==> config.mk <==
export PLATFORM = ihp-sg13g2
export DESIGN_NAME = sha1_padder
export DESIGN_NICKNAME = d
export VERILOG_FILES = /design/src/rtl/sha1_padder.sv
export SDC_FILE = /design/constraint.sdc
export NUM_CORES = 1
export LEC_CHECK = 0
export ABC_AREA = 1
export BUFFER_PORTS_ARGS = -buffer_cell sg13g2_buf_2
export CELL_PAD_IN_SITES_DETAIL_PLACEMENT = 0
export CELL_PAD_IN_SITES_GLOBAL_PLACEMENT = 2
export CORE_MARGIN = 35
export CORE_UTILIZATION = 37
export CTS_CLUSTER_DIAMETER = 100
export DETAILED_ROUTE_END_ITERATION = 8
export PLACE_DENSITY = 0.84
export SKIP_CTS_REPAIR_TIMING = 1
export SYNTH_ARGS = -nofsm -noshare
export SYNTH_HDL_FRONTEND = slang
export SYNTH_SLANG_ARGS = --single-unit
==> constraint.sdc <==
create_clock -name clk_i -period 2.1 [get_ports clk_i]
set_input_delay 0.315 -clock clk_i [delete_from_list [all_inputs] [get_ports clk_i]]
set_output_delay 0.315 -clock clk_i [all_outputs]
set_load 0.05 [all_outputs]
==> src/rtl/sha1_padder.sv <==
// SHA-1 message padder: packs a 32-bit word stream into 512-bit blocks with 0x80, zero fill and bit length.
// Optional feature: define SHA1_PADDER_PROTO_CHECK_EN to flag bad byte counts on err_o.
`timescale 1ns/1ps

module sha1_padder #(
  parameter int BlockWidth = 512,
  parameter int WordSize   = 32,
  parameter int LenWidth   = 64
) (
  input  logic                  clk_i,
  input  logic                  rst_ni,
  input  logic                  clear_i,
  input  logic [WordSize-1:0]   data_i,
  input  logic                  data_valid_i,
  output logic                  data_ready_o,
  input  logic                  data_last_i,
  input  logic [2:0]            data_bytes_i,
  output logic [BlockWidth-1:0] block_o,
  output logic                  block_valid_o,
  input  logic                  block_ready_i,
  output logic                  block_last_o,
  output logic                  err_o
);

  localparam int NumWords    = BlockWidth / WordSize;
  localparam int LastDataIdx = NumWords - LenWidth / WordSize - 1;
  localparam int CntWidth    = LenWidth - 3;
  localparam int LsbWidth    = $clog2(BlockWidth);
  localparam logic [WordSize-1:0] PadWord = {1'b1, {(WordSize-1){1'b0}}};

  typedef enum logic [1:0] {StFill, StPad, StLen, StOut} state_e;

  state_e                state_q, state_d;
  logic [BlockWidth-1:0] blk_q, blk_d;
  logic [3:0]            idx_q, idx_d;
  logic [CntWidth-1:0]   cnt_q, cnt_d;
  logic                  extra_q, extra_d;
  logic                  pad_pend_q, pad_pend_d;
  logic                  last_q, last_d;
  logic                  err_q, err_d;

  logic [2:0]            eff_bytes;
  logic                  proto_err;
  logic [WordSize-1:0]   tail_word;
  logic [LsbWidth-1:0]   wr_lsb;
  logic                  at_last_idx;
  logic                  len_fits;

`ifdef SHA1_PADDER_PROTO_CHECK_EN
  assign proto_err = (data_bytes_i > 3'd4) || (!data_last_i && (data_bytes_i != 3'd4));
  assign eff_bytes = proto_err ? 3'd4 : data_bytes_i;
`else
  assign proto_err = 1'b0;
  assign eff_bytes = (data_bytes_i > 3'd4) ? 3'd4 : data_bytes_i;
`endif

  // Partial tail word: keep the valid bytes, append 0x80 right after them.
  assign tail_word = (data_i & ~({WordSize{1'b1}} >> {eff_bytes, 3'b000}))
                   | (PadWord >> {eff_bytes, 3'b000});

  assign wr_lsb      = LsbWidth'((NumWords - 1 - int'(idx_q)) * WordSize);
  assign at_last_idx = (idx_q == 4'(NumWords - 1));
  assign len_fits    = (idx_q <= 4'(LastDataIdx));

  always_comb begin
    state_d    = state_q;
    blk_d      = blk_q;
    idx_d      = idx_q;
    cnt_d      = cnt_q;
    extra_d    = extra_q;
    pad_pend_d = pad_pend_q;
    last_d     = last_q;
    err_d      = 1'b0;

    if (clear_i) begin
      state_d    = StFill;
      blk_d      = '0;
      idx_d      = '0;
      cnt_d      = '0;
      extra_d    = 1'b0;
      pad_pend_d = 1'b0;
      last_d     = 1'b0;
    end else begin
      unique case (state_q)
        StFill: begin
          if (data_valid_i) begin
            err_d = proto_err;
            cnt_d = cnt_q + CntWidth'(eff_bytes);
            if (!data_last_i || (eff_bytes == 3'd4)) begin
              blk_d[wr_lsb +: WordSize] = data_i;
              if (at_last_idx) begin
                state_d    = StOut;
                pad_pend_d = data_last_i;
              end else begin
                idx_d = idx_q + 4'd1;
                if (data_last_i) state_d = StPad;
              end
            end else if (eff_bytes == 3'd0) begin
              state_d = StPad;
            end else begin
              blk_d[wr_lsb +: WordSize] = tail_word;
              if (len_fits) begin
                state_d = StLen;
              end else begin
                state_d = StOut;
                extra_d = 1'b1;
              end
            end
          end
        end
        StPad: begin
          blk_d[wr_lsb +: WordSize] = PadWord;
          if (len_fits) begin
            state_d = StLen;
          end else begin
            state_d = StOut;
            extra_d = 1'b1;
          end
        end
        StLen: begin
          blk_d[LenWidth-1:0] = {cnt_q, 3'b000};
          last_d  = 1'b1;
          state_d = StOut;
        end
        StOut: begin
          if (block_ready_i) begin
            blk_d = '0;
            idx_d = '0;
            if (pad_pend_q) begin
              state_d    = StPad;
              pad_pend_d = 1'b0;
            end else if (extra_q) begin
              state_d = StLen;
              extra_d = 1'b0;
            end else begin
              state_d = StFill;
            end
            if (last_q) begin
              cnt_d      = '0;
              extra_d    = 1'b0;
              pad_pend_d = 1'b0;
              last_d     = 1'b0;
            end
          end
        end
        default: state_d = StFill;
      endcase
    end
  end

  always_ff @(posedge clk_i or negedge rst_ni) begin
    if (!rst_ni) begin
      state_q    <= StFill;
      blk_q      <= '0;
      idx_q      <= '0;
      cnt_q      <= '0;
      extra_q    <= 1'b0;
      pad_pend_q <= 1'b0;
      last_q     <= 1'b0;
      err_q      <= 1'b0;
    end else begin
      state_q    <= state_d;
      blk_q      <= blk_d;
      idx_q      <= idx_d;
      cnt_q      <= cnt_d;
      extra_q    <= extra_d;
      pad_pend_q <= pad_pend_d;
      last_q     <= last_d;
      err_q      <= err_d;
    end
  end

  assign data_ready_o  = (state_q == StFill);
  assign block_valid_o = (state_q == StOut);
  assign block_last_o  = (state_q == StOut) && last_q;
  assign block_o       = blk_q;
  assign err_o         = err_q;

endmodule

# Word-level counts from Yosys, hierarchy flattened
# Index checks and enable logic that the tools add are counted.
# word_totals
ff_bits	582
inputBits	41
wordCells	105
# op_classes
add_sub_neg	4
magnitude_cmp	2
n_eq_ne	16
shift	6
n_mux	50
n_bitwise	3
n_reduce_logical	16
# op_table
cell	count
512-bit 2-to-1 mux	5
512-bit bitwise mux	3
448-bit case mux with 3 select lines	1
32-bit by 11-bit variable part select with 512-bit output	2
32-bit by 11-bit variable shift with 512-bit output, first input constant	1
32-bit by 11-bit variable part select with 512-bit output, first input constant	1
64-bit case mux with 4 select lines	1
61-bit 2-to-1 mux	4
61-bit case mux with 2 select lines	1
32-bit by 6-bit right shift with 32-bit output, first input constant	2
61-bit by 3-bit adder with 61-bit output	1
32-bit AND	1
32-bit NOT	1
32-bit bitwise OR	1
4-bit 2-to-1 mux	5
2-bit 2-to-1 mux	9
1-bit 2-to-1 mux	15
3-bit by 2-bit inequality test with 1-bit output, second input constant	4
3-bit inequality test, second input constant	4
9-bit negator with 11-bit output	1
5-bit AND reduction	2
2-bit case mux with 4 select lines	1
4-bit case mux with 2 select lines	1
4-bit AND reduction	2
other kinds (24)	28

# Depth between registers and ports, before layout
# Gate-level depths: netlist (run 1).
# logic_depth
word_depth	13
depth_mapped	20

# Least setup slack after synthesis (run 1)
# Ideal clock, no wire load.
# synth_timing
kind	register to register
start	register state_q[0]
end	register cnt_q[53]
setup_ns	0.120
arrival_ns	1.690
required_ns	1.980
path_slack_ns	0.290
stages_incl_launch_ff	16
path_buffers	4
period_less_slack_ns	1.810
cell_sequence	dfrbpq_1 > buf_8 > nor2_1 > nor2_1 > o21ai_1 > nand2_2 > buf_4 > nor3_2 > nand4_1 > buf_2 > nor3_1 > buf_4 > nand2_1 > nor2_1 > nor2_1 > nor2_1
# synth_via
elab_chain_cells	3
elab_cells_between_ends	9
cone_classes	eq/ne: 4; mux: 2; reduce/logical: 3
# synth_lines
item	line	text
start: declaration	33	state_e state_q, state_d;
start signal: assignment	153	state_q <= StFill;
start signal: assignment	162	state_q <= state_d;
2-bit logical NOT *	-	
named net data_ready_o	15	output logic data_ready_o,
3-bit inequality test (no source line), or another cell as far along	-	
4-bit AND reduction (no source line) / 61-bit 2-to-1 mux (equally long branches)	-	
end signal: assignment	165	cnt_q <= cnt_d;
end: declaration	36	logic [CntWidth-1:0] cnt_q, cnt_d;
# The timed path passes the listed nets; every way through them passes the cells marked *.
# A chain may end at the register's enable or synchronous reset.

# Final worst setup path (run 1)
# layout_timing
start	input port block_ready_i
end	register blk_q[476], in the netlist block_o[476]
# layout_via
elab_chain_cells	2
# layout_lines
item	line	text
start: declaration	20	input logic block_ready_i,
3-bit by 2-bit inequality test with 1-bit output (no source line)	-	
4-bit AND reduction (no source line)	-	
end signal: assignment	163	blk_q <= blk_d;
end: declaration	34	logic [BlockWidth-1:0] blk_q, blk_d;
# No other way between the ends.

==> results.sh, run 1 <==
export IMPL_status="finished, violations left"
export IMPL_violations="max-fanout violations"
export IMPL_hpwl_mm=142
export IMPL_maxSlewViolCount=0
export IMPL_layout_nets=4279
export IMPL_cts_inserted_buffers=91
export IMPL_dr_wl_metal4_mm=5.95
export IMPL_yosys_warnings=1
export IMPL_drt_iter0_drc=1597
export IMPL_metal3_length_mm=82.5
export IMPL_io_pin_count=557
export IMPL_grt_pass1_wl_mm=234
export IMPL_drcViolationCount=0
export IMPL_multi_input_area_mm2=0.0172
export IMPL_switching_share_pct=26.8
export IMPL_max_freq_ghz=0.517
export IMPL_gr_usage_all_layers_pct=10.8
export IMPL_hold_violations=0
export IMPL_ir_worst_vdd_v=0.0191
export IMPL_critPathCaptureType="flop"
export IMPL_clk_latency_ns=0.38
export IMPL_power_frac_comb_pct=21.3
export IMPL_yosys_area_top_type="dfrbpq_1"
export IMPL_synth_common_cells="o21ai_1 (668), dfrbpq_1 (582), inv_1 (541)"
export IMPL_power_static_leakage_nw=5070
export IMPL_drive_gt1_share_pct=20.9
export IMPL_wl_per_cell_um=40.7
export IMPL_slew_headroom_pct=79.6
export IMPL_pwr_share_seq_pct=48.0
export IMPL_grt_overflow=0
export IMPL_dr_total_vias=27009
export IMPL_synth_area_top_cells="dfrbpq_1 (54%), o21ai_1 (12%), inv_1 (5.6%), nand4_1 (4.8%), nand3_1 (3.5%)"
export IMPL_power_density_mw_per_mm2=532
export IMPL_antenna_found_initial=0
export IMPL_min_period_over_period_pct=92.1
export IMPL_diodes=0
export IMPL_total_power_mw=33.8
export IMPL_wirelength_metal2_mm=84.2
export IMPL_cts_buffer_depth=3
export IMPL_r2r_cells=11
export IMPL_setup_tns_ns=0
export IMPL_synth_most_common_cell="o21ai_1"
export IMPL_grt_pass1_vias=26962
export IMPL_die_w_um=446
export IMPL_syn_cell_area_mm2=0.0524
export IMPL_period_minus_slack_ns=1.93
export IMPL_die_area_mm2=0.199
export IMPL_ff_latch_area_mm2=0.0285
export IMPL_setup_violations=0
export IMPL_dpl_cell_area_mm2=0.0586
export IMPL_synth_largest_type_area_fraction_pct=54.4
export IMPL_die_y_um=446
export IMPL_ys_seq_elements=582
export IMPL_taps=0
export IMPL_std_cell_rows=98
export IMPL_wl_mm=173
export IMPL_cts_sinks=582
export IMPL_worstPathRequired_ns=2.34
export IMPL_worst_pin_slew_ns=0.511
export IMPL_grt_max_degree=17
export IMPL_clk_pin_slew_ns=0.03
export IMPL_top_layer_used="Metal5"
export IMPL_cts_root_buffer="buf_16"
export IMPL_intPower_mw=24.7
export IMPL_synth_flop_cell="dfrbpq_1"
export IMPL_syn_area_per_cell_um2=15.7
export IMPL_start_kind="input pin"
export IMPL_fill_cells=8450
export IMPL_critPathMaxFanout=8
export IMPL_fin_area_mm2=0.0635
export IMPL_seq_area_frac_synth_pct=54.4
export IMPL_crit_arrival_ns=2.17
export IMPL_area_growth_pct=21.2
export IMPL_crit_type="input pin to flop"
export IMPL_cts_tree="done"
export IMPL_hold_depth=3
export IMPL_postRouteAntennaNets=0
export IMPL_hold_path_class="input pin to flop"
export IMPL_io_buffers=555
export IMPL_fanout_violations=1
export IMPL_clkPwrFrac_pct=30.7
export IMPL_syn_num_nets=3388
export IMPL_place_gp_congestion=0.579
export IMPL_initial_utilization_pct=37.6
export IMPL_synth_cell_types=33
export IMPL_h_tree_depth=4
export IMPL_first_pass_iters=5
export IMPL_syn_inst=3347
export IMPL_cap_viol_max_count=0
export IMPL_coreArea_mm2=0.139
export IMPL_fin_skew_ns=0.0560
export IMPL_p_sw_mw=9.06
export IMPL_viasPerCell=6.36
-- layout make-up --
class / instances / area share [%]
tie cells: 1 / 0.0114
multi-input cells: 1862 / 27.2
repair buffers: 1131 / 15.9
flip-flops and latches: 582 / 44.9
clock inverters: 1 / 0.0114
inverters: 569 / 4.99
clock buffers: 99 / 7.04
-- per-layer routing --
layer | GRT usage (%) | vias to the layer above
Metal5 | 0 | -
Metal4 | 0.198 | 2
Metal3 | 18.6 | 780
Metal2 | 24.8 | 12905
Metal1 | - | 13322
-- cells by family after synthesis --
kind of cell,after synthesis,share of synthesized area [%]
AND/OR/NAND/NOR,1062,18.6
AO/OA/AOI/OAI,797,14.0
flip-flops,582,54.4
XOR/XNOR,3,0.0831
other,1,0.0139
buffers and inverters,902,12.8
-- critical path, cell delays in order --
cell,delay (ns)
dlygate4sd3_1,0.36
buf_2,0.09
nor3_2,0.06
nor2_2,0.09
inv_1,0.07
a21oi_2,0.10
nand2_2,0.12
buf_8,0.11
buf_1,0.10
a21oi_1,0.10
inv_1,0.06
nor2_1,0.09
buf_2,0.16
buf_1,0.18
nand3_1,0.11
o21ai_1,0.06
-- worst paths after layout --
check / start / to / slack, ns
worst max-delay path: block_ready_i / block_o[476]$_DFFE_PN0P_ / 0.17
worst min register to register: block_o[284]$_DFFE_PN0P_ / block_o[284]$_DFFE_PN0P_ / 0.29
worst min-delay path: data_i[21] / block_o[277]$_DFFE_PN0P_ / 0.20
worst max register to register: idx_q[0]$_DFFE_PN0P_ / block_o[353]$_DFFE_PN0P_ / 0.18
min in group asynchronous: rst_ni / cnt_q[46]$_DFFE_PN0P_ / 0.50
max in group asynchronous: rst_ni / block_o[354]$_DFFE_PN0P_ / 1.04
-- state kept, by name, indices dropped and copies added (netlist names) --
name / cells
extra_q: 1
last_q: 1
block_o: 512
pad_pend_q: 1
idx_q: 4
cnt_q: 61
state_q: 2
-- power groups by stage --
stage	clock network (mW)	registers, mW	logic [mW]
2_1_floorplan	0	17.2	3.61
3_3_place_gp	0	16.3	7.04
3_5_place_dp	0	16.3	7.05
4_1_cts	10.4	16.2	7.07
5_1_grt	10.8	16.3	7.76
6_report	10.4	16.2	7.20
-- cells in the final DEF, fill, tap and decap left out, types with 6 or more instances in the layout --
| cell | netlist | final |
|---|---|---|
| nand3_1 | 200 | 200 |
| nor3_1 | 69 | 68 |
| a21oi_1 | 78 | 74 |
| nand4_1 | 231 | 231 |
| nand2b_1 | 53 | 53 |
| dfrbpq_1 | 582 | 579 |
| nor2b_1 | 13 | 13 |
| inv_2 | 23 | 24 |
| buf_4 | 63 | 25 |
| nand2_1 | 169 | 167 |
| dlygate4sd3_1 | 0 | 7 |
| nand2_2 | 8 | 10 |
| buf_2 | 77 | 648 |
| buf_16 | 0 | 98 |
| a22oi_1 | 41 | 41 |
| a21oi_2 | 2 | 6 |
| o21ai_1 | 668 | 668 |
| buf_8 | 32 | 29 |
| nor3_2 | 9 | 10 |
| nand3b_1 | 73 | 73 |
| buf_1 | 161 | 423 |
| nor2_2 | 15 | 27 |
| nor2_1 | 211 | 199 |
| a221oi_1 | 7 | 7 |
| inv_1 | 541 | 541 |
-- per-stage QoR --
step	std cells	hold slack [ns]	setup WS, ns	utilization (%)
finish	4245	0.198	0.166	45.6
global route	4245	0.000114	-0.00592	45.6
CTS	4227	0.114	0.0142	45.3
detailed placement	4127	0.279	-0.109	42.1
global placement	4127	0.277	-0.0639	42.1
floorplan	3347	0.264	0.290	-
Note: power is estimated with default switching activity, not from simulation.
==> run 2, diff against run 1 <==
BUFFER_PORTS_ARGS = -buffer_cell sg13g2_buf_1   (was -buffer_cell sg13g2_buf_2)
==> run 2 against run 1 <==
  * The run still ends with max-fanout violations unresolved
  * Die area did not move
  * Final cell count up 0.26%
  * Critical endpoint is now block_o[135]$_DFFE_PN0P_
  * Clock power hardly changed
  * Flip-flop and latch count stayed put
  * Design area is 1.7% lower
==> results.sh, run 2 (synthesized netlist as in run 1, its figures left out) <==
export IMPL_status="finished, violations left"
export IMPL_violations="max-fanout violations"
export IMPL_crit_type="flop to flop"
export IMPL_cts_sinks=582
export IMPL_dr_total_vias=26868
export IMPL_diodes=0
export IMPL_cts_root_buffer="buf_16"
export IMPL_drive_gt1_share_pct=7.24
export IMPL_maxSlewViolCount=0
export IMPL_hpwl_mm=144
export IMPL_coreArea_mm2=0.139
export IMPL_clkPwrFrac_pct=31.1
export IMPL_area_growth_pct=19.2
export IMPL_final_common_cell="buf_1"
export IMPL_slew_headroom_pct=74.7
export IMPL_die_w_um=446
export IMPL_power_frac_comb_pct=20.6
export IMPL_start_kind="flop"
export IMPL_h_tree_depth=4
export IMPL_wl_mm=173
export IMPL_p_sw_mw=8.97
export IMPL_period_minus_slack_ns=1.98
export IMPL_io_pin_count=557
export IMPL_critPathSlowestCell="dfrbpq_1"
export IMPL_intPower_mw=24.6
export IMPL_hold_path_class="input pin to flop"
export IMPL_grt_pass1_vias=27043
export IMPL_cap_viol_max_count=0
export IMPL_power_static_leakage_nw=5090
export IMPL_utilization_pct=44.8
export IMPL_hold_violations=0
export IMPL_gr_usage_all_layers_pct=10.9
export IMPL_largest_reg_flops=512
export IMPL_initial_utilization_pct=37.6
export IMPL_rsz0062_at_grt="false"
export IMPL_dpl_cell_area_mm2=0.0579
export IMPL_fin_area_mm2=0.0624
export IMPL_place_gp_congestion=0.584
export IMPL_critPathMaxFanout=8
export IMPL_max_freq_ghz=0.506
export IMPL_path_buf_inv=7
export IMPL_most_common_layout_cells="buf_1 (1004), o21ai_1 (668), dfrbpq_1 (582)"
export IMPL_setup_violations=0
export IMPL_critPathCaptureType="flop"
export IMPL_clk_pin_slew_ns=0.03
export IMPL_die_y_um=446
export IMPL_ir_worst_vdd_v=0.00979
export IMPL_cts_buffer_depth=3
export IMPL_postRouteAntennaNets=0
export IMPL_grt_overflow=0
export IMPL_antenna_found_initial=3
export IMPL_drcViolationCount=0
export IMPL_viasPerCell=6.31
export IMPL_worst_pin_slew_ns=0.634
export IMPL_grt_pass1_wl_mm=235
export IMPL_cts_inserted_buffers=92
export IMPL_clk_latency_ns=0.35
export IMPL_power_density_mw_per_mm2=538
export IMPL_die_area_mm2=0.199
export IMPL_first_pass_iters=5
export IMPL_crit_arrival_ns=2.19
export IMPL_drt_iter0_drc=1684
export IMPL_taps=0
export IMPL_min_period_over_period_pct=94.1
export IMPL_grt_max_degree=17
export IMPL_pwr_share_seq_pct=48.3
export IMPL_cts_tree="done"
export IMPL_switching_share_pct=26.7
export IMPL_cp_top_family="buffers and inverters"
export IMPL_worstPathRequired_ns=2.32
export IMPL_fin_skew_ns=0.0131
export IMPL_critical_path_max_stage_delay_ns=0.23
export IMPL_std_cell_rows=98
export IMPL_cp_common_cell="nor2_2"
export IMPL_io_buffers=555
export IMPL_fanout_violations=1
export IMPL_crit_chain="nor2_1 > inv_4 > nor2_2 > inv_4 > nor2_2 > nor2_2 > inv_1 > a21oi_2 > nand2_2 > buf_1 > a21oi_1 > inv_1 > a21oi_1 > buf_2 > buf_1 > o21ai_1"
export IMPL_layout_nets=4288
export IMPL_wl_per_cell_um=40.6
[run 2: path summary, 6_finish.rpt]
path	startpoint	endpoint	slack (ns)	depth (start not counted)
setup / recovery	state_q[0]$_DFFE_PN0P_	block_o[135]$_DFFE_PN0P_	0.12	16
hold / removal	data_i[19]	block_o[275]$_DFFE_PN0P_	0.22	3
setup reg to reg	state_q[0]$_DFFE_PN0P_	block_o[135]$_DFFE_PN0P_	0.12	16
hold reg to reg	block_o[285]$_DFFE_PN0P_	block_o[285]$_DFFE_PN0P_	0.28	2
max in group asynchronous	rst_ni	block_o[9]$_DFFE_PN0P_	0.95	4
min in group asynchronous	rst_ni	block_o[290]$_DFFE_PN0P_	0.48	1
[run 2: layout make-up]
| class | count | area, um^2 |
|---|---|---|
| Clock buffer | 100 | 4510 |
| Multi-Input combinational cell | 1862 | 17200 |
| Clock inverter | 3 | 18.1 |
| Inverter | 569 | 3170 |
| Sequential cell | 582 | 28500 |
| Timing Repair Buffer | 1139 | 9000 |
| Tie cell | 1 | 7.26 |
| Fill cell | 8549 | 76800 |
[run 2: worst min-delay path: cells and delay by family]
family / cells / cell delay [ns]
buffers and inverters: 1 / 0.10
AND/OR/NAND/NOR: 1 / 0.06
AO/OA/AOI/OAI: 1 / 0.05
[run 2: power groups by stage]
stage	clock (mW)	sequential (mW)	combinational, mW
after floorplan	0	17.2	3.61
after global placement	0	16.3	6.84
after detailed placement	0	16.3	6.86
after CTS	10.5	16.2	6.88
after global routing	10.9	16.3	7.48
final	10.4	16.2	6.92
[run 2: routing by layer]
layer	vias to the layer above	track usage [%]	wire, um
Metal1	13363	-	-
Metal2	12799	25.1	85000
Metal3	692	18.7	82400
Metal4	14	0.205	5250
Metal5	-	0	171
[run 2: stage by stage]
stage	hold slack (ns)	setup TNS (ns)	setup WS, ns	std cells	power [mW]
3_3_place_gp	0.276	-0.390	-0.0308	4152	23.2
5_1_grt	0.130	0	0.00106	4256	34.6
2_1_floorplan	0.264	0	0.290	3347	20.8
4_1_cts	0.113	-0.00452	-0.00452	4256	33.6
6_report	0.224	0	0.123	4256	33.6
3_5_place_dp	0.279	-0.776	-0.0488	4153	23.2
==> run 3, diff against run 2 <==
PLACE_DENSITY = 0.91   (was 0.84)
==> run 3 against run 2 <==
  * Worst hold slack lost 0.046 ns
  * Critical endpoint is now block_o[482]$_DFFE_PN0P_
  * Wire length shrank 1.5%
  * Worst setup slack lost 0.021 ns
  * Critical path depth shrank 4
  * Maximum frequency shrank 1.0%
  * The run still ends with max-fanout violations unresolved
==> results.sh, run 3 (synthesized netlist as in run 1, its figures left out) <==
export IMPL_taps=0
export IMPL_power_static_leakage_nw=5110
export IMPL_crit_type="flop to flop"
export IMPL_ff_latch_area_mm2=0.0285
export IMPL_die_y_um=446
export IMPL_die_w_um=446
export IMPL_viasPerCell=6.33
export IMPL_violations="max-fanout violations"
export IMPL_critPathCaptureType="flop"
export IMPL_grt_pass1_wl_mm=233
export IMPL_r2r_cells=12
export IMPL_io_pin_count=557
export IMPL_dr_total_vias=26969
export IMPL_hold_violations=0
export IMPL_most_common_layout_cells="buf_1 (1005), o21ai_1 (668), dfrbpq_1 (582)"
export IMPL_rr_startpoint="idx_q[0]$_DFFE_PN0P_"
export IMPL_cp_top_family="buffers and inverters"
export IMPL_area_growth_pct=19.3
export IMPL_rrSetupSlack_ns=0.10
export IMPL_multi_input_area_mm2=0.0172
export IMPL_cts_tree="done"
export IMPL_power_density_mw_per_mm2=537
export IMPL_postRouteAntennaNets=0
export IMPL_start_kind="flop"
export IMPL_critPathMaxFanout=8
export IMPL_period_minus_slack_ns=2.00
export IMPL_std_cell_rows=98
export IMPL_timing_rr_end="block_o[482]$_DFFE_PN0P_"
export IMPL_pre_cts_ws_ns=-0.119
export IMPL_clk_latency_ns=0.36
export IMPL_hold_end="block_o[277]$_DFFE_PN0P_"
export IMPL_cp_common_cell="inv_1"
export IMPL_antenna_found_initial=4
export IMPL_hpwl_mm=142
export IMPL_cts_sinks=582
export IMPL_setup_slack_ns=0.103
export IMPL_hold_depth=3
export IMPL_min_period_over_period_pct=95.1
export IMPL_cp_depth=12
export IMPL_maxSlewViolCount=0
export IMPL_gr_usage_all_layers_pct=10.7
export IMPL_layout_nets=4291
export IMPL_largest_reg_flops=512
export IMPL_first_pass_iters=5
export IMPL_io_buffers=555
export IMPL_clk_pin_slew_ns=0.02
export IMPL_grt_max_degree=17
export IMPL_rsz0062_at_grt="false"
export IMPL_cap_viol_max_count=0
export IMPL_crit_chain="buf_1 > nor2_1 > inv_1 > nor2_1 > inv_1 > nor2_1 > inv_1 > a21oi_1 > inv_1 > a21oi_1 > buf_1 > o21ai_1"
export IMPL_wl_mm=170
export IMPL_utilization_pct=44.9
export IMPL_worst_pin_slew_ns=0.593
export IMPL_grt_overflow=0
export IMPL_cts_root_buffer="buf_16"
export IMPL_die_area_mm2=0.199
export IMPL_critical_path_max_stage_delay_ns=0.37
export IMPL_coreArea_mm2=0.139
export IMPL_critPathLaunch="idx_q[0]$_DFFE_PN0P_"
export IMPL_hold_path_startpoint="data_i[21]"
export IMPL_path_buf_inv=6
export IMPL_drcViolationCount=0
export IMPL_drive_gt1_share_pct=7.16
export IMPL_grt_pass1_vias=27085
export IMPL_cts_inserted_buffers=93
export IMPL_diodes=0
export IMPL_ir_worst_vdd_v=0.00879
export IMPL_fanout_violations=1
export IMPL_crit_arrival_ns=2.22
export IMPL_drt_iter0_drc=1709
export IMPL_wl_per_cell_um=40.0
export IMPL_cts_buffer_depth=3
export IMPL_fin_skew_ns=0.0447
export IMPL_final_common_cell="buf_1"
export IMPL_fill_cells=8398
export IMPL_h_tree_depth=4
export IMPL_worstPathRequired_ns=2.32
export IMPL_slew_headroom_pct=76.4
export IMPL_critPathSlowestCell="a21oi_1"
export IMPL_status="finished, violations left"
export IMPL_hold_path_class="input pin to flop"
export IMPL_place_gp_congestion=0.589
export IMPL_max_freq_ghz=0.501
export IMPL_setup_violations=0
export IMPL_initial_utilization_pct=37.6
-- run 3: tightest hold or removal path: stages --
cell and delay [ns]:
buf_1 0.08, nand3_1 0.05, o21ai_1 0.05
-- run 3: through the flow --
step           TNS (ns)  instance area [um^2]  std cells  power [mW]  hold slack (ns)
2_1_floorplan         0                 52400       3347        20.8            0.264
3_3_place_gp      -1.45                 57900       4152        23.1            0.274
3_5_place_dp      -3.61                 57900       4155        23.1            0.280
4_1_cts               0                 62500       4260        33.5            0.120
5_1_grt               0                 62500       4260        34.6           0.0230
6_report              0                 62500       4260        33.6            0.179
-- run 3: cell type report --
type | instances | area share (%)
Inverter | 569 | 5.07
Timing Repair Buffer | 1141 | 14.5
Clock inverter | 3 | 0.0377
Clock buffer | 102 | 7.30
Multi-Input combinational cell | 1862 | 27.5
Sequential cell | 582 | 45.6
Tie cell | 1 | 0.0116
-- run 3: how the worst max path moves through the flow --
stage                               end  slack (ns)
2_1_floorplan     cnt_q[53]$_DFFE_PN0P_        0.29
4_1_cts        block_o[439]$_DFFE_PN0P_        0.10
6_report       block_o[482]$_DFFE_PN0P_        0.10
3_5_place_dp   block_o[412]$_DFFE_PN0P_       -0.12
5_1_grt        block_o[453]$_DFFE_PN0P_       0.001
3_3_place_gp   block_o[505]$_DFFE_PN0P_       -0.05
-- run 3: where the power goes --
part / internal [mW] / switching, mW
combinational: 1.72 / 5.17
clock: 6.95 / 3.50
sequential: 16.0 / 0.244
total: 24.6 / 8.92
-- run 3: routing by layer --
layer	wire, um	global-route usage (%)	vias up
Metal5	390	0.0393	-
Metal4	6050	0.328	32
Metal3	81900	18.6	754
Metal2	81900	24.3	12818
Metal1	-	-	13365
